This run uses the ASAP7 PDK with modified .lib files. The gates' delay, capacitance and power values were changed, so the results differ from those of the original ASAP7. The other PDK files (.lef, .gds, wire RC) are unchanged.

**config.mk**
```make
export PLATFORM = asap7
export DESIGN_NAME = peltier_regulator
export DESIGN_NICKNAME = d
export VERILOG_FILES = /design/src/rtl/peltier_regulator_pkg.sv /design/src/rtl/peltier_regulator_p_term.sv /design/src/rtl/peltier_regulator.sv
export SDC_FILE = /design/constraint.sdc
export NUM_CORES = 1
export LEC_CHECK = 0
export BUFFER_PORTS_ARGS = -buffer_cell BUFx2_ASAP7_75t_R
export CAP_MARGIN = 25
export CORE_MARGIN = 2
export CORE_UTILIZATION = 45
export CORNER = TC
export CTS_CLUSTER_SIZE = 10
export DETAILED_ROUTE_END_ITERATION = 6
export PLACE_DENSITY_LB_ADDON = 0.3
export SETUP_SLACK_MARGIN = 20.0
export SYNTH_ARGS = -nofsm -noshare
export SYNTH_HDL_FRONTEND = slang
export SYNTH_SLANG_ARGS = --single-unit
export TC_NLDM_LIB_FILES = /design/modified/asap7sc7p5t_AO_RVT_TT_nldm_211120.lib /design/modified/asap7sc7p5t_INVBUF_RVT_TT_nldm_220122.lib /design/modified/asap7sc7p5t_OA_RVT_TT_nldm_211120.lib /design/modified/asap7sc7p5t_SIMPLE_RVT_TT_nldm_211120.lib /design/modified/asap7sc7p5t_SEQ_RVT_TT_nldm_220123.lib
```
**constraint.sdc**
```tcl
# times in ps, capacitances in fF
create_clock -name clk -period 1120 [get_ports clk]
set_input_delay 224 -clock clk [delete_from_list [all_inputs] [get_ports clk]]
set_output_delay 224 -clock clk [all_outputs]
set_load 2 [all_outputs]
```
**src/rtl/peltier_regulator_pkg.sv**
```systemverilog
// Shared definitions for the Peltier temperature regulator: FSM states,
// default timing constants and the width of the MCP3008 result field.
package peltier_regulator_pkg;

    localparam int MCP_RESULT_W    = 10;
    localparam int DEFAULT_PERIOD  = 1000000;
    localparam int DEFAULT_TIMEOUT = 8192;

    typedef enum logic [2:0] {
        ST_IDLE,
        ST_WAIT_PERIOD,
        ST_REQ,
        ST_WAIT_DATA,
        ST_ACCUM,
        ST_COMPUTE,
        ST_UPDATE
    } state_t;

endpackage

```
**src/rtl/peltier_regulator_p_term.sv**
```systemverilog
// Proportional term datapath: err * kp, arithmetic right shift, add bias,
// clamp to [0, max_duty]. Combinational in, registered out on load.
module peltier_regulator_p_term #(
    parameter int KP_SHIFT = 4
) (
    input  logic               clk,
    input  logic               rst_n,
    input  logic               load,
    input  logic signed [10:0] err,
    input  logic        [7:0]  kp,
    input  logic        [7:0]  bias,
    input  logic        [7:0]  max_duty,
    output logic        [7:0]  duty
);

    logic signed [19:0] err_ext;
    logic signed [19:0] kp_ext;
    logic signed [19:0] product;
    logic signed [19:0] p_val;
    logic signed [19:0] sum;
    logic signed [19:0] max_ext;
    logic        [7:0]  clamped;

    // Signed multiply, floor-rounding shift, bias offset and output clamp
    always_comb begin
        err_ext = {{9{err[10]}}, err};
        kp_ext  = {12'd0, kp};
        product = err_ext * kp_ext;
        p_val   = product >>> KP_SHIFT;
        sum     = p_val + $signed({12'd0, bias});
        max_ext = $signed({12'd0, max_duty});
        if (sum < 0) begin
            clamped = '0;
        end else if (sum > max_ext) begin
            clamped = max_duty;
        end else begin
            clamped = sum[7:0];
        end
    end

    // Result register, loaded once per control update
    always_ff @(posedge clk) begin
        if (!rst_n) begin
            duty <= '0;
        end else if (load) begin
            duty <= clamped;
        end
    end

endmodule

```
**src/rtl/peltier_regulator.sv**
```systemverilog
// Closed-loop Peltier regulator: periodically requests a thermistor
// conversion, snoops the result, averages 2^AVG_LOG2 samples and drives a
// proportional duty. The ADC handshake is observed only, never accepted.
module peltier_regulator
    import peltier_regulator_pkg::*;
#(
    parameter int PERIOD   = DEFAULT_PERIOD,
    parameter int AVG_LOG2 = 2,
    parameter int KP_SHIFT = 4,
    parameter int TIMEOUT  = DEFAULT_TIMEOUT
) (
    input  logic        clk,
    input  logic        rst_n,
    input  logic        enable,
    input  logic [9:0]  setpoint,
    input  logic [7:0]  kp,
    input  logic [7:0]  bias,
    input  logic [7:0]  max_duty,
    input  logic        mcp_busy,
    output logic        mcp_sample,
    input  logic [15:0] mcp_data,
    input  logic        mcp_data_avail,
    output logic [7:0]  duty,
    output logic        duty_valid,
    output logic        fault,
    output logic        busy
);

    localparam int ACC_W = MCP_RESULT_W + AVG_LOG2;
    localparam int PCNT_W = $clog2(PERIOD);
    localparam int TCNT_W = $clog2(TIMEOUT);

    state_t              state, next_state;
    logic [PCNT_W-1:0]   period_cnt;
    logic [TCNT_W-1:0]   timeout_cnt;
    logic [ACC_W-1:0]    acc;
    logic [AVG_LOG2-1:0] sample_cnt;
    logic                avail_prev;
    logic                req_second;
    logic                data_edge;
    logic [9:0]          avg;
    logic signed [10:0]  err;
    logic [7:0]          pterm_duty;
    logic                unused_mcp_hi;

    logic load_period, load_timeout, capture, timeout_hit;
    logic pterm_load, do_update, clear_acc, inc_sample;

    assign data_edge     = mcp_data_avail & ~avail_prev;
    assign avg           = acc[ACC_W-1:AVG_LOG2];
    assign err           = $signed({1'b0, avg}) - $signed({1'b0, setpoint});
    assign mcp_sample    = (state == ST_REQ);
    assign busy          = (state != ST_IDLE);
    assign unused_mcp_hi = ^mcp_data[15:MCP_RESULT_W];

    // State register
    always_ff @(posedge clk) begin
        if (!rst_n) begin
            state <= ST_IDLE;
        end else begin
            state <= next_state;
        end
    end

    // Next-state logic and per-state control strobes
    always_comb begin
        next_state   = state;
        load_period  = 1'b0;
        load_timeout = 1'b0;
        capture      = 1'b0;
        timeout_hit  = 1'b0;
        pterm_load   = 1'b0;
        do_update    = 1'b0;
        clear_acc    = 1'b0;
        inc_sample   = 1'b0;
        if (!enable) begin
            next_state = ST_IDLE;
            clear_acc  = 1'b1;
        end else begin
            case (state)
                ST_IDLE: begin
                    next_state  = ST_WAIT_PERIOD;
                    load_period = 1'b1;
                end
                ST_WAIT_PERIOD: begin
                    if (period_cnt == '0 && !mcp_busy) begin
                        next_state = ST_REQ;
                    end
                end
                ST_REQ: begin
                    if (req_second) begin
                        next_state   = ST_WAIT_DATA;
                        load_timeout = 1'b1;
                    end
                end
                ST_WAIT_DATA: begin
                    if (data_edge) begin
                        capture    = 1'b1;
                        next_state = ST_ACCUM;
                    end else if (timeout_cnt == '0) begin
                        timeout_hit = 1'b1;
                        next_state  = ST_IDLE;
                    end
                end
                ST_ACCUM: begin
                    inc_sample = 1'b1;
                    if (sample_cnt == '1) begin
                        next_state = ST_COMPUTE;
                    end else begin
                        next_state  = ST_WAIT_PERIOD;
                        load_period = 1'b1;
                    end
                end
                ST_COMPUTE: begin
                    pterm_load = 1'b1;
                    next_state = ST_UPDATE;
                end
                ST_UPDATE: begin
                    do_update   = 1'b1;
                    clear_acc   = 1'b1;
                    next_state  = ST_WAIT_PERIOD;
                    load_period = 1'b1;
                end
                default: begin
                    next_state = ST_IDLE;
                end
            endcase
        end
    end

    // Counters, sample accumulation and the sticky output registers
    always_ff @(posedge clk) begin
        if (!rst_n) begin
            period_cnt  <= '0;
            timeout_cnt <= '0;
            acc         <= '0;
            sample_cnt  <= '0;
            avail_prev  <= 1'b0;
            req_second  <= 1'b0;
            duty        <= '0;
            duty_valid  <= 1'b0;
            fault       <= 1'b0;
        end else begin
            avail_prev <= mcp_data_avail;
            req_second <= (state == ST_REQ) && !req_second && enable;

            if (load_period) begin
                period_cnt <= PCNT_W'(PERIOD - 1);
            end else if (state == ST_WAIT_PERIOD && period_cnt != '0) begin
                period_cnt <= period_cnt - 1'b1;
            end

            if (load_timeout) begin
                timeout_cnt <= TCNT_W'(TIMEOUT - 1);
            end else if (state == ST_WAIT_DATA && timeout_cnt != '0) begin
                timeout_cnt <= timeout_cnt - 1'b1;
            end

            if (clear_acc) begin
                acc <= '0;
            end else if (capture) begin
                acc <= acc + ACC_W'(mcp_data[MCP_RESULT_W-1:0]);
            end

            if (!enable) begin
                sample_cnt <= '0;
            end else if (inc_sample) begin
                sample_cnt <= sample_cnt + 1'b1;
            end

            duty_valid <= 1'b0;
            if (timeout_hit) begin
                duty       <= '0;
                fault      <= 1'b1;
                duty_valid <= 1'b1;
            end else if (do_update) begin
                duty       <= pterm_duty;
                duty_valid <= 1'b1;
            end
        end
    end

    peltier_regulator_p_term #(
        .KP_SHIFT (KP_SHIFT)
    ) u_p_term (
        .clk      (clk),
        .rst_n    (rst_n),
        .load     (pterm_load),
        .err      (err),
        .kp       (kp),
        .bias     (bias),
        .max_duty (max_duty),
        .duty     (pterm_duty)
    );

endmodule
```
**asap7_excerpts/config.mk**
```make
# Some lines of asap7/config.mk
# A value set with ?= is a default, which the design's own settings replace.
export DONT_USE_CELLS          = *x1p*_ASAP7* *xp*_ASAP7*
export DONT_USE_CELLS          += SDF* ICG*
export PLACE_DENSITY ?= 0.60
export MIN_ROUTING_LAYER       ?= M2
export MIN_CLK_ROUTING_LAYER   ?= M4
export MAX_ROUTING_LAYER       ?= M7
```
**asap7_excerpts/tech.lef**
```lef
# Some lines of asap7/lef/asap7_tech_1x_201209.lef
LAYER M1
  TYPE ROUTING ;
  DIRECTION VERTICAL ;
  PITCH 0.036 ;
  WIDTH 0.018 ;
END M1
LAYER M2
  TYPE ROUTING ;
  DIRECTION HORIZONTAL ;
  WIDTH 0.018 ;
  PITCH 0.045 0.036 ;
END M2
LAYER M3
  TYPE ROUTING ;
  DIRECTION VERTICAL ;
  PITCH 0.036 ;
  WIDTH 0.018 ;
END M3
LAYER M4
  TYPE ROUTING ;
  DIRECTION HORIZONTAL ;
  PITCH 0.048 ;
  WIDTH 0.024 ;
END M4
LAYER M5
  TYPE ROUTING ;
  DIRECTION VERTICAL ;
  PITCH 0.048 ;
  WIDTH 0.024 ;
END M5
LAYER M6
  TYPE ROUTING ;
  DIRECTION HORIZONTAL ;
  PITCH 0.064 ;
  WIDTH 0.032 ;
END M6
LAYER M7
  TYPE ROUTING ;
  DIRECTION VERTICAL ;
  PITCH 0.064 ;
  WIDTH 0.032 ;
  TYPE ROUTING ;
  DIRECTION VERTICAL ;
END M7
# Some lines of asap7/lef/asap7sc7p5t_28_R_1x_220121a.lef
SITE asap7sc7p5t
  CLASS CORE ;
  SIZE 0.054 BY 0.270 ;
END asap7sc7p5t
```
**asap7_excerpts/setRC.tcl**
```tcl
# Some lines of asap7/setRC.tcl
# Resistance in kohm and capacitance in fF, per um of wire. Final timing uses extracted values instead.
set_layer_rc -layer M2 -resistance 4.62311E-02 -capacitance 1.84542E-01
set_layer_rc -layer M3 -resistance 3.63251E-02 -capacitance 1.53955E-01
set_layer_rc -layer M4 -resistance 2.03083E-02 -capacitance 1.89434E-01
set_layer_rc -layer M5 -resistance 1.93005E-02 -capacitance 1.71593E-01
set_layer_rc -layer M6 -resistance 1.18619E-02 -capacitance 1.76146E-01
set_layer_rc -layer M7 -resistance 1.25311E-02 -capacitance 1.47030E-01
set_wire_rc -signal -resistance 3.23151E-02 -capacitance 1.73323E-01
set_wire_rc -clock -resistance 5.13971E-02 -capacitance 1.44549E-01
```
**asap7_excerpts/modified/cells.lib**
```liberty
/* Modified .lib (not the original ASAP7 values) */
/* An excerpt, not the whole library; the values are the modified ones that the flow read. It holds,
   for a selection of cell families, the type with the most instances after synthesis of run 1. Some
   cells of the worst setup path after synthesis of run 1 are included. Delay tables are given for
   some arcs of that path, cut to the rows and columns near its slews and loads. Of an arc's
   conditions, only those that set its delay on the path are kept. Further tables are examples, with
   their first few index points only. All files have the units and conditions of the first.
   Everything else is left out. */
/* /design/modified/asap7sc7p5t_AO_RVT_TT_nldm_211120.lib (modified) */
library (asap7sc7p5t_AO_RVT_TT_nldm_211120) {
  delay_model : table_lookup;
  capacitive_load_unit (1,ff);
  leakage_power_unit : "1pW";
  time_unit : "1ps";
  voltage_unit : "1V";
  nom_voltage : 0.7;
  lu_table_template (delay_template_7x7_x1) {
    variable_1 : input_net_transition;
    variable_2 : total_output_net_capacitance;
  }
  cell (AO21x1_ASAP7_75t_R) {
    area : 0.08748;
    leakage_power () {
      value : 86.1464;
    }
    pin (Y) {
      direction : output;
      function : "(A1 * A2) + (B)";
      max_capacitance : 46.08;
    }
    pin (A1) {
      direction : input;
      capacitance : 0.522663;
    }
    pin (A2) {
      direction : input;
      capacitance : 0.535819;
    }
    pin (B) {
      direction : input;
      capacitance : 0.536493;
    }
  }
  cell (AO22x1_ASAP7_75t_R) {
    area : 0.13122;
    pin (Y) {
      direction : output;
      function : "(A1 * A2) + (B1 * B2)";
      max_capacitance : 46.08;
      timing () {
        related_pin : "B2";
        timing_sense : positive_unate;
        timing_type : combinational;
        when : "(!A1 * A2 * B1)";
        cell_fall (delay_template_7x7_x1) {
          index_1 ("5, 10, 20");
          index_2 ("0.72, 1.44, 2.88, 5.76");
          values ( \
            "20.9069, 23.7721, 28.5899, 37.2204", \
            "22.0351, 24.894, 29.8396, 38.3921", \
            "24.792, 27.6526, 32.4936, 41.1291" \
          );
        }
      }
    }
    pin (A1) {
      direction : input;
      capacitance : 0.350889;
    }
    pin (A2) {
      direction : input;
      capacitance : 0.384061;
    }
    pin (B1) {
      direction : input;
      capacitance : 0.373116;
    }
    pin (B2) {
      direction : input;
      capacitance : 0.398035;
    }
  }
}
/* /design/modified/asap7sc7p5t_INVBUF_RVT_TT_nldm_220122.lib (modified) */
library (asap7sc7p5t_INVBUF_RVT_TT_nldm_211120) {
  lu_table_template (delay_template_7x7_x1) {
    variable_1 : input_net_transition;
    variable_2 : total_output_net_capacitance;
  }
  cell (BUFx2_ASAP7_75t_R) {
    area : 0.0729;
    leakage_power () {
      value : 75.0343;
    }
    pin (Y) {
      direction : output;
      function : "A";
      max_capacitance : 92.16;
    }
    pin (A) {
      direction : input;
      capacitance : 0.507565;
    }
  }
  cell (BUFx6f_ASAP7_75t_R) {
    area : 0.1458;
    pin (Y) {
      direction : output;
      function : "A";
      max_capacitance : 184.32;
      timing () {
        related_pin : "A";
        timing_sense : positive_unate;
        timing_type : combinational;
        cell_fall (delay_template_7x7_x1) {
          index_1 ("5, 10, 20, 40");
          index_2 ("5.76, 11.52");
          values ( \
            "15.7507, 19.0218", \
            "17.3445, 20.6221", \
            "20.4266, 23.7046", \
            "25.754, 29.1459" \
          );
        }
      }
    }
    pin (A) {
      direction : input;
      capacitance : 1.14273;
    }
  }
  cell (INVx1_ASAP7_75t_R) {
    area : 0.04374;
    leakage_power () {
      value : 34.788;
    }
    pin (Y) {
      direction : output;
      function : "!A";
      max_capacitance : 46.08;
      timing () {
        related_pin : "A";
        timing_sense : negative_unate;
        timing_type : combinational;
        cell_fall (delay_template_7x7_x1) {
          index_1 ("10, 20, 40, 80, 160");
          index_2 ("0.72, 1.44, 2.88");
          values ( \
            "5.39911, 7.11172, 10.3858", \
            "7.07427, 9.36201, 12.8812", \
            "9.2883, 12.4758, 17.2082", \
            "12.1502, 16.6025, 23.2376", \
            "15.7629, 21.8672, 31.0558" \
          );
        }
      }
    }
    pin (A) {
      direction : input;
      capacitance : 0.551736;
    }
  }
}
/* /design/modified/asap7sc7p5t_OA_RVT_TT_nldm_211120.lib (modified) */
library (asap7sc7p5t_OA_RVT_TT_nldm_211120) {
  lu_table_template (delay_template_7x7_x1) {
    variable_1 : input_net_transition;
    variable_2 : total_output_net_capacitance;
  }
  cell (OA211x2_ASAP7_75t_R) {
    area : 0.11664;
    pin (Y) {
      direction : output;
      function : "(A1 * B * C) + (A2 * B * C)";
      max_capacitance : 92.16;
      timing () {
        related_pin : "B";
        timing_sense : positive_unate;
        timing_type : combinational;
        when : "(A1 * A2 * C)";
        cell_fall (delay_template_7x7_x1) {
          index_1 ("5, 10");
          index_2 ("1.44, 2.88, 5.76");
          values ( \
            "23.8612, 26.5874, 30.9585", \
            "25.0481, 27.7971, 32.1424" \
          );
        }
      }
    }
    pin (A1) {
      direction : input;
      capacitance : 0.512497;
    }
    pin (A2) {
      direction : input;
      capacitance : 0.542753;
    }
    pin (B) {
      direction : input;
      capacitance : 0.413503;
    }
    pin (C) {
      direction : input;
      capacitance : 0.424677;
    }
  }
  cell (OA21x2_ASAP7_75t_R) {
    area : 0.10206;
    leakage_power () {
      value : 96.0239;
    }
    pin (Y) {
      direction : output;
      function : "(A1 * B) + (A2 * B)";
      max_capacitance : 92.16;
    }
    pin (A1) {
      direction : input;
      capacitance : 0.582418;
    }
    pin (A2) {
      direction : input;
      capacitance : 0.614136;
    }
    pin (B) {
      direction : input;
      capacitance : 0.601287;
    }
  }
}
/* /design/modified/asap7sc7p5t_SIMPLE_RVT_TT_nldm_211120.lib (modified) */
library (asap7sc7p5t_SIMPLE_RVT_TT_nldm_211120) {
  lu_table_template (delay_template_7x7_x1) {
    variable_1 : input_net_transition;
    variable_2 : total_output_net_capacitance;
  }
  power_lut_template (power_template_7x7_x1) {
    variable_1 : input_transition_time;
    variable_2 : total_output_net_capacitance;
  }
  cell (AND2x2_ASAP7_75t_R) {
    area : 0.08748;
    leakage_power () {
      value : 70.3994;
    }
    pin (Y) {
      direction : output;
      function : "(A * B)";
      max_capacitance : 92.16;
      timing () {
        related_pin : "B";
        timing_sense : positive_unate;
        timing_type : combinational;
        cell_rise (delay_template_7x7_x1) {
          index_1 ("20, 40");
          index_2 ("1.44, 2.88");
          values ( \
            "29.8717, 34.3094", \
            "36.1901, 40.7364" \
          );
        }
      }
    }
    pin (A) {
      direction : input;
      capacitance : 0.425327;
    }
    pin (B) {
      direction : input;
      capacitance : 0.463163;
    }
  }
  cell (FAx1_ASAP7_75t_R) {
    area : 0.20412;
    leakage_power () {
      value : 129.435;
    }
    pin (CON) {
      direction : output;
      function : "(!A * !B) + (!A * !CI) + (!B * !CI)";
      max_capacitance : 46.08;
      internal_power () {
        related_pin : "CI";
        when : "(!A * B)";
        rise_power (power_template_7x7_x1) {
          index_1 ("5, 10, 20");
          index_2 ("0.72, 1.44, 2.88");
          values ( \
            "0.233831, 0.234739, 0.2356", \
            "0.232178, 0.232977, 0.234035", \
            "0.22713, 0.229555, 0.231054" \
          );
        }
      }
    }
    pin (SN) {
      direction : output;
      function : "(A * B * !CI) + (A * !B * CI) + (!A * B * CI) + (!A * !B * !CI)";
      max_capacitance : 46.08;
    }
    pin (A) {
      direction : input;
      capacitance : 2.0462;
    }
    pin (B) {
      direction : input;
      capacitance : 2.23632;
    }
    pin (CI) {
      direction : input;
      capacitance : 1.6738;
    }
  }
  cell (MAJx3_ASAP7_75t_R) {
    area : 0.1458;
    pin (Y) {
      direction : output;
      function : "(A * B) + (A * C) + (B * C)";
      max_capacitance : 92.16;
      timing () {
        related_pin : "B";
        timing_sense : positive_unate;
        timing_type : combinational;
        when : "(A * !C)";
        cell_fall (delay_template_7x7_x1) {
          index_1 ("5, 10, 20");
          index_2 ("1.44, 2.88");
          values ( \
            "21.9705, 23.9631", \
            "22.8375, 24.8248", \
            "24.771, 26.759" \
          );
        }
      }
    }
    pin (A) {
      direction : input;
      capacitance : 0.66866;
    }
    pin (B) {
      direction : input;
      capacitance : 1.26428;
    }
    pin (C) {
      direction : input;
      capacitance : 1.07356;
    }
  }
  cell (NAND2x1_ASAP7_75t_R) {
    area : 0.08748;
    leakage_power () {
      value : 73.9008;
    }
    pin (Y) {
      direction : output;
      function : "(!A) + (!B)";
      max_capacitance : 46.08;
    }
    pin (A) {
      direction : input;
      capacitance : 1.109;
    }
    pin (B) {
      direction : input;
      capacitance : 1.10917;
    }
  }
  cell (NAND3x2_ASAP7_75t_R) {
    area : 0.2916;
    pin (Y) {
      direction : output;
      function : "(!A) + (!B) + (!C)";
      max_capacitance : 92.16;
      timing () {
        related_pin : "B";
        timing_sense : negative_unate;
        timing_type : combinational;
        cell_rise (delay_template_7x7_x1) {
          index_1 ("10, 20");
          index_2 ("5.76, 11.52");
          values ( \
            "19.0727, 28.6573", \
            "21.9886, 31.5515" \
          );
        }
      }
    }
    pin (A) {
      direction : input;
      capacitance : 2.9611;
    }
    pin (B) {
      direction : input;
      capacitance : 2.89449;
    }
    pin (C) {
      direction : input;
      capacitance : 2.67083;
    }
  }
  cell (NOR2x1_ASAP7_75t_R) {
    area : 0.08748;
    leakage_power () {
      value : 48.4171;
    }
    pin (Y) {
      direction : output;
      function : "(!A * !B)";
      max_capacitance : 46.08;
      timing () {
        related_pin : "A";
        timing_sense : negative_unate;
        timing_type : combinational;
        cell_rise (delay_template_7x7_x1) {
          index_1 ("5, 10, 20");
          index_2 ("0.72, 1.44");
          values ( \
            "6.7422, 8.78036", \
            "7.83449, 9.88874", \
            "9.56874, 11.8546" \
          );
        }
      }
    }
    pin (A) {
      direction : input;
      capacitance : 1.00136;
    }
    pin (B) {
      direction : input;
      capacitance : 1.01718;
    }
  }
  cell (OR3x1_ASAP7_75t_R) {
    area : 0.08748;
    leakage_power () {
      value : 81.0049;
    }
    pin (Y) {
      direction : output;
      function : "(A) + (B) + (C)";
      max_capacitance : 46.08;
    }
    pin (A) {
      direction : input;
      capacitance : 0.449547;
    }
    pin (B) {
      direction : input;
      capacitance : 0.420327;
    }
    pin (C) {
      direction : input;
      capacitance : 0.420544;
    }
  }
  cell (OR4x1_ASAP7_75t_R) {
    area : 0.10206;
    pin (Y) {
      direction : output;
      function : "(A) + (B) + (C) + (D)";
      max_capacitance : 46.08;
      timing () {
        related_pin : "C";
        timing_sense : positive_unate;
        timing_type : combinational;
        cell_fall (delay_template_7x7_x1) {
          index_1 ("5, 10, 20");
          index_2 ("0.72, 1.44, 2.88");
          values ( \
            "27.6993, 30.8285, 35.9229", \
            "28.507, 31.6415, 36.7287", \
            "30.0636, 33.2098, 38.2832" \
          );
        }
      }
    }
    pin (A) {
      direction : input;
      capacitance : 0.453093;
    }
    pin (B) {
      direction : input;
      capacitance : 0.41941;
    }
    pin (C) {
      direction : input;
      capacitance : 0.416311;
    }
    pin (D) {
      direction : input;
      capacitance : 0.431096;
    }
  }
  cell (XNOR2x2_ASAP7_75t_R) {
    area : 0.16038;
    leakage_power () {
      value : 139.557;
    }
    pin (Y) {
      direction : output;
      function : "(A * B) + (!A * !B)";
      max_capacitance : 92.16;
      timing () {
        related_pin : "B";
        timing_sense : negative_unate;
        timing_type : combinational;
        when : "!A";
        cell_rise (delay_template_7x7_x1) {
          index_1 ("5, 10, 20");
          index_2 ("1.44, 2.88");
          values ( \
            "21.9967, 24.5727", \
            "23.1952, 25.7539", \
            "25.5233, 28.1014" \
          );
        }
      }
      internal_power () {
        related_pin : "B";
        when : "!A";
        rise_power (power_template_7x7_x1) {
          index_1 ("5, 10, 20");
          index_2 ("1.44, 2.88");
          values ( \
            "0.489691, 0.497529", \
            "0.485732, 0.493245", \
            "0.479902, 0.487415" \
          );
        }
      }
    }
    pin (A) {
      direction : input;
      capacitance : 1.06992;
    }
    pin (B) {
      direction : input;
      capacitance : 1.03438;
    }
  }
}
/* /design/modified/asap7sc7p5t_SEQ_RVT_TT_nldm_220123.lib (modified) */
library (asap7sc7p5t_SEQ_RVT_TT_nldm_220123) {
  lu_table_template (delay_template_7x7) {
    variable_1 : input_net_transition;
    variable_2 : total_output_net_capacitance;
  }
  power_lut_template (passive_power_template_7x1) {
    variable_1 : input_transition_time;
  }
  cell (DFFHQNx1_ASAP7_75t_R) {
    area : 0.2916;
    leakage_power () {
      value : 107.976;
    }
    pin (QN) {
      direction : output;
      function : "IQN";
      max_capacitance : 46.08;
      timing () {
        related_pin : "CLK";
        timing_sense : non_unate;
        timing_type : rising_edge;
        cell_rise (delay_template_7x7) {
          index_1 ("5, 10");
          index_2 ("0.72, 1.44");
          values ( \
            "38.4462, 42.442", \
            "39.8613, 43.8616" \
          );
        }
      }
    }
    pin (CLK) {
      direction : input;
      capacitance : 0.360799;
      internal_power () {
        when : "(!D * !QN)";
        fall_power (passive_power_template_7x1) {
          index_1 ("5, 10, 20");
          values ( \
            "0.768942, 0.764343, 0.756438" \
          );
        }
      }
    }
    pin (D) {
      direction : input;
      capacitance : 0.424705;
    }
    ff (IQN,IQNN) {
      clocked_on : "CLK";
      next_state : "!D";
    }
  }
}
```
# results with the modified .lib
## Word level (Yosys, flattened, before mapping)

Cells that the tools add are included.
Widths: inputs -> output; s select.

- $add $sub $neg: 6
- Multiply operators: 1
- Order comparisons: 2
- Equal/unequal tests: 10
- Mux-type cells: 34
- Bitwise gates (word level): 3
- Reductions and logical operators: 21

Operators by type and width:

| kind | number |
|---|---|
| $mux 20 | 2 |
| $mux 13 | 2 |
| $mux 1 | 21 |
| $logic_not 20->1 | 1 |
| $mul 11x9->20 | 1 |
| $reduce_bool 20->1 | 1 |
| $sub 20x1->20 const B | 1 |
| $pmux 3 s6 | 1 |
| $add 16x9->17 | 1 |
| $gt 17x9->1 | 1 |
| $lt 17x1->1 const B | 1 |
| $mux 8 | 2 |
| $mux 3 | 5 |
| $logic_not 13->1 | 1 |
| $reduce_bool 13->1 | 1 |
| $sub 13x1->13 const B | 1 |
| $add 12x10->12 | 1 |
| $sub 10x10->11 | 1 |
| $eq 3x3->1 const B | 3 |
| $reduce_or 2->1 | 4 |
| $eq 3x2->1 const B | 2 |
| $logic_and 1x1->1 | 5 |
| $reduce_bool 2->1 | 2 |
| $eq 3x1->1 const B | 1 |
| 13 further kinds | 15 |

- Register bits after elaboration: 70
- Input port bits: 55

## Logic depth before layout (Yosys ltp)

Gate-level depths: netlist of run 1.

- Word-level depth: 6
- Mapped depth: 33

## Modules after synthesis

From an unflattened synthesis of run 1, not the netlist that was laid out.

- Cells, all modules: 1,072
- Area total of the unflattened synthesis: 126.744 µm²

Modules (own cells, without submodules):

| module | times used | cells each | area an instance (µm²) | sequential area each (µm²) |
|---|---|---|---|---|
| peltier_regulator_p_term | 1 | 621 | 68.526 | 2.333 |
| peltier_regulator | 1 | 451 | 58.218 | 18.079 |

## Least setup slack after synthesis of run 1

No wires, ideal clock.

- Path kind: input-to-reg
- Start: in setpoint[0]
- End: reg u_p_term.duty[5]
- Arrival time: 1,008.5 ps
- Required time: 1,110.4 ps
- Slack: 102.0 ps
- Stages: 30
- Cell sequence: AND2x2 -> FAx1 -> XNOR2x2 -> XNOR2x2 -> BUFx2 -> AND2x2 -> FAx1 -> XOR2x2 -> XNOR2x2 -> FAx1 -> INVx1 -> AO21x1 -> INVx1 -> FAx1 -> FAx1 -> FAx1 -> XOR2x2 -> XNOR2x2 -> INVx1 -> AO221x1 -> AO22x1 -> MAJx3 -> MAJx3 -> OA211x2 -> OR4x1 -> BUFx6f -> NAND3x2 -> AO21x1 -> AO32x1 -> BUFx3

- Word-level cells in the longest chain between the ends: 6

Ends and longest elaborated chain:

| item | line | RTL |
|---|---|---|
| start: declaration | peltier_regulator.sv:15 | `input logic [9:0] setpoint,` |
| $sub 10x10->11 * | peltier_regulator.sv:51 | `assign err = $signed({1'b0, avg}) - $signed({1'b0, setpoint});` |
| $mul 11x9->20 * | peltier_regulator_p_term.sv:28 | `product = err_ext * kp_ext;` |
| $add 16x9->17 * | peltier_regulator_p_term.sv:30 | `sum = p_val + $signed({12'd0, bias});` |
| $gt 17x9->1 | peltier_regulator_p_term.sv:34 | `end else if (sum > max_ext) begin` |
| $mux 8 | peltier_regulator_p_term.sv:34 |  |
| $mux 8 * | peltier_regulator_p_term.sv:32 | `if (sum < 0) begin` |
| end signal: assignment | peltier_regulator_p_term.sv:46 | `duty <= clamped;` |
| end: declaration | peltier_regulator_p_term.sv:13 | `output logic [7:0] duty` |

Every way passes the cells marked *; elsewhere a longest branch is shown, timed or not.
A chain may end at the register's enable or synchronous reset.

## Worst setup path after layout of run 1

Same ends and word-level chain as after synthesis.

## Use of the excerpt's cells after synthesis of run 1

Instances and area:

| cell | number | area of all instances (µm²) |
|---|---|---|
| INVx1 | 163 | 7.130 |
| AND2x2 | 108 | 9.448 |
| XNOR2x2 | 89 | 14.274 |
| DFFHQNx1 | 70 | 20.412 |
| FAx1 | 68 | 13.880 |
| NAND2x1 | 64 | 5.599 |
| OA21x2 | 44 | 4.491 |
| BUFx2 | 43 | 3.135 |
| AO21x1 | 37 | 3.237 |
| OA211x2 | 25 | 2.916 |
| OR3x1 | 22 | 1.925 |
| NOR2x1 | 17 | 1.487 |
| AO22x1 | 9 | 1.181 |
| OR4x1 | 9 | 0.919 |
| BUFx6f | 6 | 0.875 |
| MAJx3 | 3 | 0.437 |
| NAND3x2 | 1 | 0.292 |
| other types (34) | 272 | 33.811 |
| all cells | 1,050 | 125.446 |

## Worst setup path after synthesis of run 1, arc by arc

No wires, ideal clock.

- Path kind: input-to-reg
- Arrival at the input port: 224.0 ps

Arcs:

| cell | timing arc | edges | input slew (ps) | fanout | load (fF) | arc delay (ps) |
|---|---|---|---|---|---|---|
| AND2x2 | B to Y | fall to fall | 0.0 | 1 | 1.67 | 22.1 |
| FAx1 | CI to CON | fall to rise | 14.1 | 2 | 1.62 | 19.4 |
| XNOR2x2 | A to Y | rise to fall | 36.4 | 1 | 0.92 | 32.0 |
| XNOR2x2 | B to Y | fall to rise | 8.1 | 4 | 2.36 | 24.4 |
| BUFx2 | A to Y | rise to rise | 12.8 | 10 | 6.64 | 27.0 |
| AND2x2 | B to Y | rise to rise | 28.5 | 1 | 2.24 | 35.0 |
| FAx1 | B to SN | rise to fall | 19.3 | 2 | 2.01 | 44.6 |
| XOR2x2 | A to Y | fall to rise | 32.8 | 2 | 1.49 | 31.6 |
| XNOR2x2 | A to Y | rise to fall | 10.5 | 1 | 1.67 | 28.2 |
| FAx1 | CI to SN | fall to rise | 10.0 | 7 | 3.32 | 55.8 |
| INVx1 | A to Y | rise to fall | 68.2 | 5 | 2.76 | 21.0 |
| AO21x1 | B to Y | fall to fall | 23.6 | 2 | 1.00 | 23.1 |
| [... 6 more ...] | -- | -- | -- | -- | -- | -- |
| INVx1 | A to Y | rise to fall | 11.5 | 1 | 0.45 | 5.0 |
| AO221x1 | C to Y | fall to fall | 4.6 | 1 | 0.40 | 24.0 |
| AO22x1 | B2 to Y | fall to fall | 8.8 | 2 | 2.42 | 27.9 |
| MAJx3 | B to Y | fall to fall | 19.3 | 1 | 1.07 | 24.1 |
| MAJx3 | C to Y | fall to fall | 8.0 | 2 | 0.78 | 20.6 |
| OA211x2 | B to Y | fall to fall | 7.6 | 1 | 0.42 | 22.5 |
| OR4x1 | C to Y | fall to fall | 8.2 | 1 | 1.14 | 30.1 |
| BUFx6f | A to Y | fall to fall | 13.1 | 6 | 6.13 | 18.5 |
| NAND3x2 | B to Y | fall to rise | 10.2 | 9 | 6.56 | 20.4 |
| AO21x1 | A2 to Y | rise to rise | 35.0 | 1 | 0.38 | 19.7 |
| AO32x1 | B2 to Y | rise to rise | 7.7 | 1 | 0.60 | 19.7 |
| BUFx3 | A to Y | rise to rise | 11.6 | 1 | 0.42 | 13.9 |

- Arrival time: 1,008.5 ps
- Required time: 1,110.4 ps
- Slack: 102.0 ps

# results with the modified .lib
==> reports/metrics.csv, run 1 <==
metric,value,unit
Pwr Density,7230,nW/um^2
worst path arrival time,1078,ps
VDD IR max,9.19,mV
Worst setup SP type,input port,
clock tree buffer depth,2,
routed wl M3,1020,um
Required @ worst endpoint,1162,ps
RSZ-0062 raised after global routing,no,
post-CTS sizing,0,
Critical Path Sink Type,flip-flop,
M4 wire length,181,um
Site Rows,61,
crit path max-delay cell type,FAx1,
syn_area_per_cell,0.119,um^2
clock latency on the worst-skew pair,54,ps
slew margin rel.,52.2,%
TritonCTS clock tree,done,
CP Buf/Inv Count,5,
WL/cell,1.82,um
Synth area leader,DFFHQNx1,
Inst Count DP,1181,
most frequent cells after synthesis,"INVx1 (163), AND2x2 (108), XNOR2x2 (89)",
main combinational cell family by area after synthesis,simple AND/OR/NAND/NOR gates,
RD Place Congestion,0.557,
total gr overflow,0,
library cells used by synthesis,51,
clock sink count,70,
Post-CTS Setup Bufs,0,
clock-pin transition on the worst setup and hold timing paths,18,ps
max incr delay on CP,66,ps
first-pass GRT wire length,3700,um
measured slew at the worst slew-check pin,153,ps
post-synthesis sequential area ratio,16.3,%
ys async rst share,0,%
GRT Util Overall,6.24,%
dpl hpwl,1780,um
post-synthesis xor/xnor area fraction,15.5,%
Final Setup Violations,0,
Finished Layout Cells,1197,
Nets,1193,
post-synthesis cell area,125,um^2
"wirelength, routed",2180,um
Tcrit/Tclk final,92.5,%
Compound-Gate Fraction of Synth Area,18.5,%
LEAKAGE,62.4,nW
vias per inst,7.07,
DR vias,8466,
core box area,274,um^2
critical path peak fanout,10,
maximum number of pins on one net before global-route repair,42,
die area,428,um^2
syn nets,1173,
share of layout cells above drive strength 1,42.0,%
Hold WC Path Type,reg2reg,
"delay-heaviest family, CP",adder cells,
Syn Inst Count,1050,
M2 WL,954,um
Worst Skew,3.68,ps
vias in the first global route,7865,
Max Slew Vio Count,0,
Setup CP Type,in2reg,
ys flop type,DFFHQNx1,
ANT cells,0,
DRC violation count after routing,0,
Synth Register Bits,70,
# hold bufs at CTS,0,
Yosys top cell area share,16.3,%
most frequent cell after synthesis,INVx1,
die height,20.7,um
1st-pass router iterations,4,
port bufs,60,
die width,20.7,um
H-tree depth,3,
initial core utilization,45.8,%
most numerous cell on the critical path,FAx1,
DRT antenna net count,0,
Simple-Gate Fraction of Synth Area,26.5,%
synth-to-layout area growth,4.48,%
Yosys warning count,1,
Final min period,1036,ps
Max Cap Violations,0,
I/O pin count,67,
Starting DRT DRC Count,240,
fraction of the mapped netlist area in adder cells,14.1,%
setup TNS,0,ps
fmax,0.965,GHz
cts bufs inserted,9,
status,completed,
main area contributors after synthesis,"DFFHQNx1 (16%), XNOR2x2 (11%), FAx1 (11%)",
root buf cell,BUFx4,
Fin. Hold Viols,0,
registers in the layout (all words and copies together), names as in the netlist:
| signal | cells |
|---|---|
| period_cnt | 20 |
| timeout_cnt | 13 |
| acc | 12 |
| duty | 8 |
| u_p_term.duty | 8 |
| state | 3 |
| sample_cnt | 2 |
| avail_prev | 1 |
| duty_valid | 1 |
| fault | 1 |
| req_second | 1 |
power breakdown:
group	switching [W]	internal, W
clock network	0.0000232	0.0000406
registers	0.00000222	0.000103
logic	0.000348	0.000430
total	0.000373	0.000574
per-stage QoR:
step	power, W	hold WS (ps)	area [um^2]	util, %	setup slack, ps
5_1_grt	0.000989	52.3	131	47.8	45.4
2_1_floorplan	0.000870	50.2	125	-	102
4_1_cts	0.000953	49.5	131	47.8	85.7
6_report	0.000947	49.3	131	47.8	83.7
3_5_place_dp	0.000891	49.1	129	47.2	26.1
3_3_place_gp	0.000886	49.1	129	47.2	30.3
layout by cell type, fill, tap and decap left out, drive strengths merged, types with 24 or more instances in the layout:
cell / count
OR3: 24
INV: 167
AND2: 109
AND4: 36
DFFHQN: 70
XOR2: 28
AO21: 39
XNOR2: 93
BUF: 73
MAJ: 29
OA211: 25
OA21: 44
AND3: 56
FA: 68
NAND2: 64
worst reg2reg max path: cells and delay by family (launching register included):
kind | cells | stage delay (ps)
AOI/OAI and AO/OA | 6 | 144
xor gates and xnor gates | 5 | 146
adders and majority gates | 10 | 348
buffers and inverters | 4 | 57
DFF | 1 | 57
and+or+nand+nor | 4 | 156
cell type report:
| cell class | instances | area [um^2] |
|---|---|---|
| flip-flops and latches | 70 | 20.4 |
| fillers | 1468 | 143 |
| repair buffers | 61 | 4.46 |
| clock inverters | 4 | 0.277 |
| well taps | 122 | 3.56 |
| clock buffers | 12 | 1.59 |
| inverters | 163 | 7.13 |
| multi-input cells | 765 | 93.6 |
per-layer routing:
layer / share of wire (%) / vias to the layer above / GRT usage, %
M1: - / 3372 / -
M3: 47 / 315 / 11.9
M6: 0 / 0 / 0
M4: 8.3 / 30 / 2.10
M2: 44 / 4749 / 15.6
M5: 1.2 / 0 / 0.808
M7: 0 / - / 0
cell families after synthesis:
group           after synthesis
simple gates                354
buf+inv                     215
compound gates              193
xor+xnor                    121
fa+ha+maj                    97
flops                        70
path summary, 6_finish.rpt:
path,start,to,slack [ps],cells past startpoint
worst min-delay path,fault,fault,49,2
worst max-delay path,setpoint[0],u_p_term.duty[5],84,30
worst max register to register,acc[2],u_p_term.duty[5],203,29
worst min register to register,fault,fault,49,2
Note: power is estimated with default switching activity, not from simulation.
==> run 2: changes to the inputs <==
--- a/config.mk
+++ b/config.mk
@@ -13,7 +13,7 @@
 export CTS_CLUSTER_SIZE = 10
 export DETAILED_ROUTE_END_ITERATION = 6
 export PLACE_DENSITY_LB_ADDON = 0.3
-export SETUP_SLACK_MARGIN = 20.0
+export RECOVER_POWER = 100
 export SYNTH_ARGS = -nofsm -noshare
 export SYNTH_HDL_FRONTEND = slang
 export SYNTH_SLANG_ARGS = --single-unit
# results with the modified .lib
==> run 2 against run 1 <==
Worst setup slack worse by 8.9 ps. Die area is the same. Total power shrank 0.59%. Critical path depth stayed put. Routed wire length is essentially flat. Critical path type unchanged. Clock power hardly changed. Via count down 0.79%. Sequential power about the same. Sequential cell count did not move. Largest cell class unchanged. Cell area shrank 0.10%. Core utilization about the same. Non-clock buffer count did not move.
==> reports/metrics.csv, run 2 (synthesis gave the netlist of run 1 again) <==
metric,value,unit
clock sink count,70,
cts bufs inserted,9,
number of flip-flops under the largest register name,20,
clock-pin transition on the worst setup and hold timing paths,18,ps
worst hold slack,49.3,ps
dpl hpwl,1780,um
Max Cap Violations,0,
TritonCTS clock tree,done,
worst path arrival time,1087,ps
ANT cells,0,
# hold bufs at CTS,0,
"commonest non-fill, non-tap cell in the layout",INVx1,
Worst Skew,3.67,ps
die width,20.7,um
clock tree buffer depth,2,
Final Setup Violations,0,
root buf cell,BUFx4,
Final min period,1045,ps
first-pass GRT wire length,3700,um
Hold WC Path Type,reg2reg,
total gr overflow,0,
DR vias,8399,
die area,428,um^2
Largest regs,"period_cnt x20, timeout_cnt x13, acc x12",
critical path peak fanout,10,
maximum number of pins on one net before global-route repair,42,
WL/cell,1.82,um
max incr delay on CP,65,ps
Max Slew Vio Count,0,
DRC violation count after routing,0,
Post-CTS Setup Bufs,0,
H-tree depth,3,
Fin. Hold Viols,0,
post-CTS sizing,0,
Inst Count DP,1181,
most frequent cells in the layout,"INVx1 (163), AND2x2 (108), XNOR2x2 (89), DFFHQNx1 (70), FAx1 (68)",
fin area,131,um^2
port bufs,60,
Tot Pwr,0.000942,W
crit path max-delay cell type,FAx1,
die height,20.7,um
power share of the clock group,6.8,%
core box area,274,um^2
RD Place Congestion,0.557,
Required @ worst endpoint,1162,ps
clock latency on the worst-skew pair,53,ps
synth-to-layout area growth,4.37,%
setup TNS,0,ps
Gate power share,82.1,%
VDD IR max,8.75,mV
Reg power frac,11.1,%
vias per inst,7.02,
Nets,1193,
measured slew at the worst slew-check pin,154,ps
Internal Power,0.000573,W
Tcrit/Tclk final,93.3,%
initial core utilization,45.8,%
"wirelength, routed",2180,um
status,completed,
Area after DPL,129,um^2
Critical Path Sink Type,flip-flop,
fmax,0.957,GHz
Worst setup SP type,input port,
switching share of total power,39.1,%
LEAKAGE,62.3,nW
Pwr Density,7190,nW/um^2
vias in the first global route,7865,
Reg with most FFs,period_cnt,
DRT antenna net count,0,
GRT Util Overall,6.24,%
Starting DRT DRC Count,252,
Site Rows,61,
RSZ-0062 raised after global routing,no,
most numerous cell on the critical path,FAx1,
Setup CP Type,in2reg,
sw power,0.000369,W
slew margin rel.,51.8,%
Finished Layout Cells,1197,
share of layout cells above drive strength 1,41.9,%
I/O pin count,67,
1st-pass router iterations,4,
-- run 2: layout make-up --
type,instances,area [um^2]
Sequential cell,70,20.4
Clock inverter,4,0.277
Timing Repair Buffer,61,4.46
Multi-Input combinational cell,765,93.5
Clock buffer,12,1.59
Tap cell,122,3.56
Inverter,163,7.13
Fill cell,1471,143
-- run 2: final timing paths --
kind,startpoint,to,slack [ps],cells past startpoint
worst max-delay path,setpoint[0],u_p_term.duty[5],75,30
worst min-delay path,fault,fault,49,2
worst max register to register,acc[2],u_p_term.duty[5],195,29
worst min register to register,fault,fault,49,2
-- run 2: power groups by stage --
stage	clock network, W	logic [W]	registers (W)
floorplan	0	0.000762	0.000108
global placement	0	0.000777	0.000109
detailed placement	0	0.000783	0.000109
CTS	0.0000645	0.000783	0.000105
global route	0.0000665	0.000811	0.000105
finish	0.0000637	0.000773	0.000105
-- run 2: worst max-delay path, delay by kind of cell --
| kind | cells | cell delay, ps |
|---|---|---|
| AO/OA/AOI/OAI | 6 | 146 |
| buffers and inverters | 5 | 73 |
| AND/OR/NAND/NOR | 4 | 146 |
| XOR/XNOR | 5 | 146 |
| adder cells (fa/ha/maj) | 10 | 345 |
-- run 2: routing by layer --
metal | wire length [um] | share of wire (%) | GRT usage (%) | vias to the layer above
M7 | 0 | 0 | 0 | -
M4 | 176 | 8.1 | 2.10 | 30
M5 | 27 | 1.2 | 0.808 | 0
M1 | - | - | - | 3373
M6 | 0 | 0 | 0 | 0
M3 | 1020 | 47 | 11.9 | 306
M2 | 957 | 44 | 15.6 | 4690
-- run 2: per-stage QoR --
stage               worst slack (ps)  util [%]
global route                    35.4      47.8
finish                          74.8      47.8
floorplan                        102         -
global placement                30.3      47.2
detailed placement              26.1      47.2
CTS                             85.7      47.8
==> run 3: changes to the inputs <==
--- a/config.mk
+++ b/config.mk
@@ -7,6 +7,7 @@
 export LEC_CHECK = 0
 export BUFFER_PORTS_ARGS = -buffer_cell BUFx2_ASAP7_75t_R
 export CAP_MARGIN = 25
+export CORE_ASPECT_RATIO = 0.6
 export CORE_MARGIN = 2
 export CORE_UTILIZATION = 45
 export CORNER = TC
# results with the modified .lib
==> run 3 against run 2 <==
Count of clock-buffer cells in the layout grew 3. Non-clock buffer count up 4. Core utilization is 0.38 points higher. Clock power is 43% higher. Via count is 2.7% higher. Critical path type unchanged.
==> reports/metrics.csv, run 3 (synthesis gave the netlist of run 1 again) <==
metric,value,unit
"wirelength, routed",2350,um
1st-pass router iterations,4,
port bufs,60,
Reg with most FFs,period_cnt,
RSZ-0062 raised after global routing,no,
DR vias,8628,
Area after DPL,128,um^2
Setup CP Type,in2reg,
Worst setup SP type,input port,
status,completed,
Worst Reg-to-Reg Cells,27,
vias in the first global route,7809,
H-tree depth,3,
WL/cell,2.00,um
post-CTS sizing,0,
Final Setup Violations,0,
root buf cell,BUFx8,
routed wl M3,949,um
"commonest non-fill, non-tap cell in the layout",INVx1,
fmax,0.952,GHz
share of layout cells above drive strength 1,42.1,%
dpl hpwl,1920,um
Final min period,1051,ps
clock latency on the worst-skew pair,46,ps
M2 WL,1110,um
measured slew at the worst slew-check pin,163,ps
Max Cap Violations,0,
min-delay src,fault,
hold path cells,2,
critical path peak fanout,13,
DRT antenna net count,0,
cts bufs inserted,9,
Tcrit/Tclk final,93.8,%
number of flip-flops under the largest register name,20,
worst hold slack,50.3,ps
first-pass GRT wire length,3880,um
Site Rows,47,
worst reg2reg endpoint,u_p_term.duty[5],
core box area,273,um^2
clock sink count,70,
I/O pin count,67,
filler cell count,1386,
initial core utilization,46.0,%
vias per inst,7.36,
"setup slack, reg-to-reg",193,ps
worst r2r src,acc[2],
slew margin rel.,49.0,%
RD Place Congestion,0.554,
LEAKAGE,63.4,nW
clock-pin transition on the worst setup and hold timing paths,12,ps
die height,16.9,um
most frequent cells in the layout,"INVx1 (163), AND2x2 (108), XNOR2x2 (89), DFFHQNx1 (70), FAx1 (68)",
M4 wire length,240,um
area of the multi-input gates,93.5,um^2
WHS Endpoint,fault,
maximum number of pins on one net before global-route repair,42,
total gr overflow,0,
die area,433,um^2
Worst Skew,2.79,ps
# hold bufs at CTS,0,
Nets,1197,
fin area,131,um^2
Critical Path Sink Type,flip-flop,
Max Slew Vio Count,0,
clock tree buffer depth,2,
worst path arrival time,1085,ps
setup TNS,0,ps
DRC violation count after routing,0,
TritonCTS clock tree,done,
Fin. Hold Viols,0,
Hold WC Path Type,reg2reg,
VDD IR max,6.37,mV
Required @ worst endpoint,1154,ps
synth-to-layout area growth,4.73,%
Post-CTS Setup Bufs,0,
Largest regs,"period_cnt x20, timeout_cnt x13, acc x12",
flip-flop and latch area,20.4,um^2
ANT cells,0,
Starting DRT DRC Count,252,
GRT Util Overall,6.70,%
Pwr Density,7470,nW/um^2
die width,25.6,um
Layout Utilization,48.2,%
[run 3: layout make-up]
| type | instances | share of cell area (%) |
|---|---|---|
| tap | 94 | 2.09 |
| multi-input combinational | 765 | 71.2 |
| clock buffer | 15 | 2.03 |
| clock inverter | 1 | 0.0444 |
| inverter | 163 | 5.43 |
| sequential | 70 | 15.5 |
| timing repair buffer | 65 | 3.71 |
[run 3: worst max path at each step]
stage                                   to   startpoint  slack (ps)
final                     u_p_term.duty[5]  setpoint[0]          69
after global routing      u_p_term.duty[5]  setpoint[0]          36
after CTS                 u_p_term.duty[5]  setpoint[0]          40
after detailed placement  u_p_term.duty[5]  setpoint[0]         -12
after global placement    u_p_term.duty[5]  setpoint[0]          -5
after floorplan           u_p_term.duty[5]  setpoint[0]         102
[run 3: worst max-delay path, cell delays in order]
cell and delay [ps]:
BUFx2 17, AND2x2 28, FAx1 24, XNOR2x2 33, XNOR2x2 36, AND2x2 42, FAx1 47, XOR2x2 34
XNOR2x2 28, FAx1 66, INVx1 25, AO21x1 25, INVx1 15, FAx1 50, FAx1 41, FAx1 29
XOR2x2 32, XNOR2x2 20, INVx1 5, AO221x1 25, AO22x1 28, MAJx3 25, MAJx3 21, OA211x2 23
OR4x1 44, NAND3x1 42, AO21x1 24, AO32x1 20
[run 3: metrics by stage]
| stage | setup slack [ps] | total power (W) | instances |
|---|---|---|---|
| final | 69.1 | 0.000982 | 1173 |
| after global routing | 35.5 | 0.00102 | 1173 |
| after CTS | 39.7 | 0.000989 | 1170 |
| after detailed placement | -12.2 | 0.000898 | 1154 |
| after global placement | -5.21 | 0.000894 | 1154 |
| after floorplan | 102 | 0.000870 | 1050 |
[run 3: per-layer routing]
metal	GRT usage [%]	share of wire [%]
M6	0	0
M7	0	0
M4	2.28	10
M5	1.24	2.1
M3	10.7	40
M2	18.6	47
[run 3: power breakdown]
part | internal (W) | switching [W] | total, W
Combinational | 0.000431 | 0.000354 | 0.000784
Sequential | 0.000104 | 0.00000226 | 0.000106
Clock | 0.0000679 | 0.0000233 | 0.0000912
Total | 0.000602 | 0.000379 | 0.000982
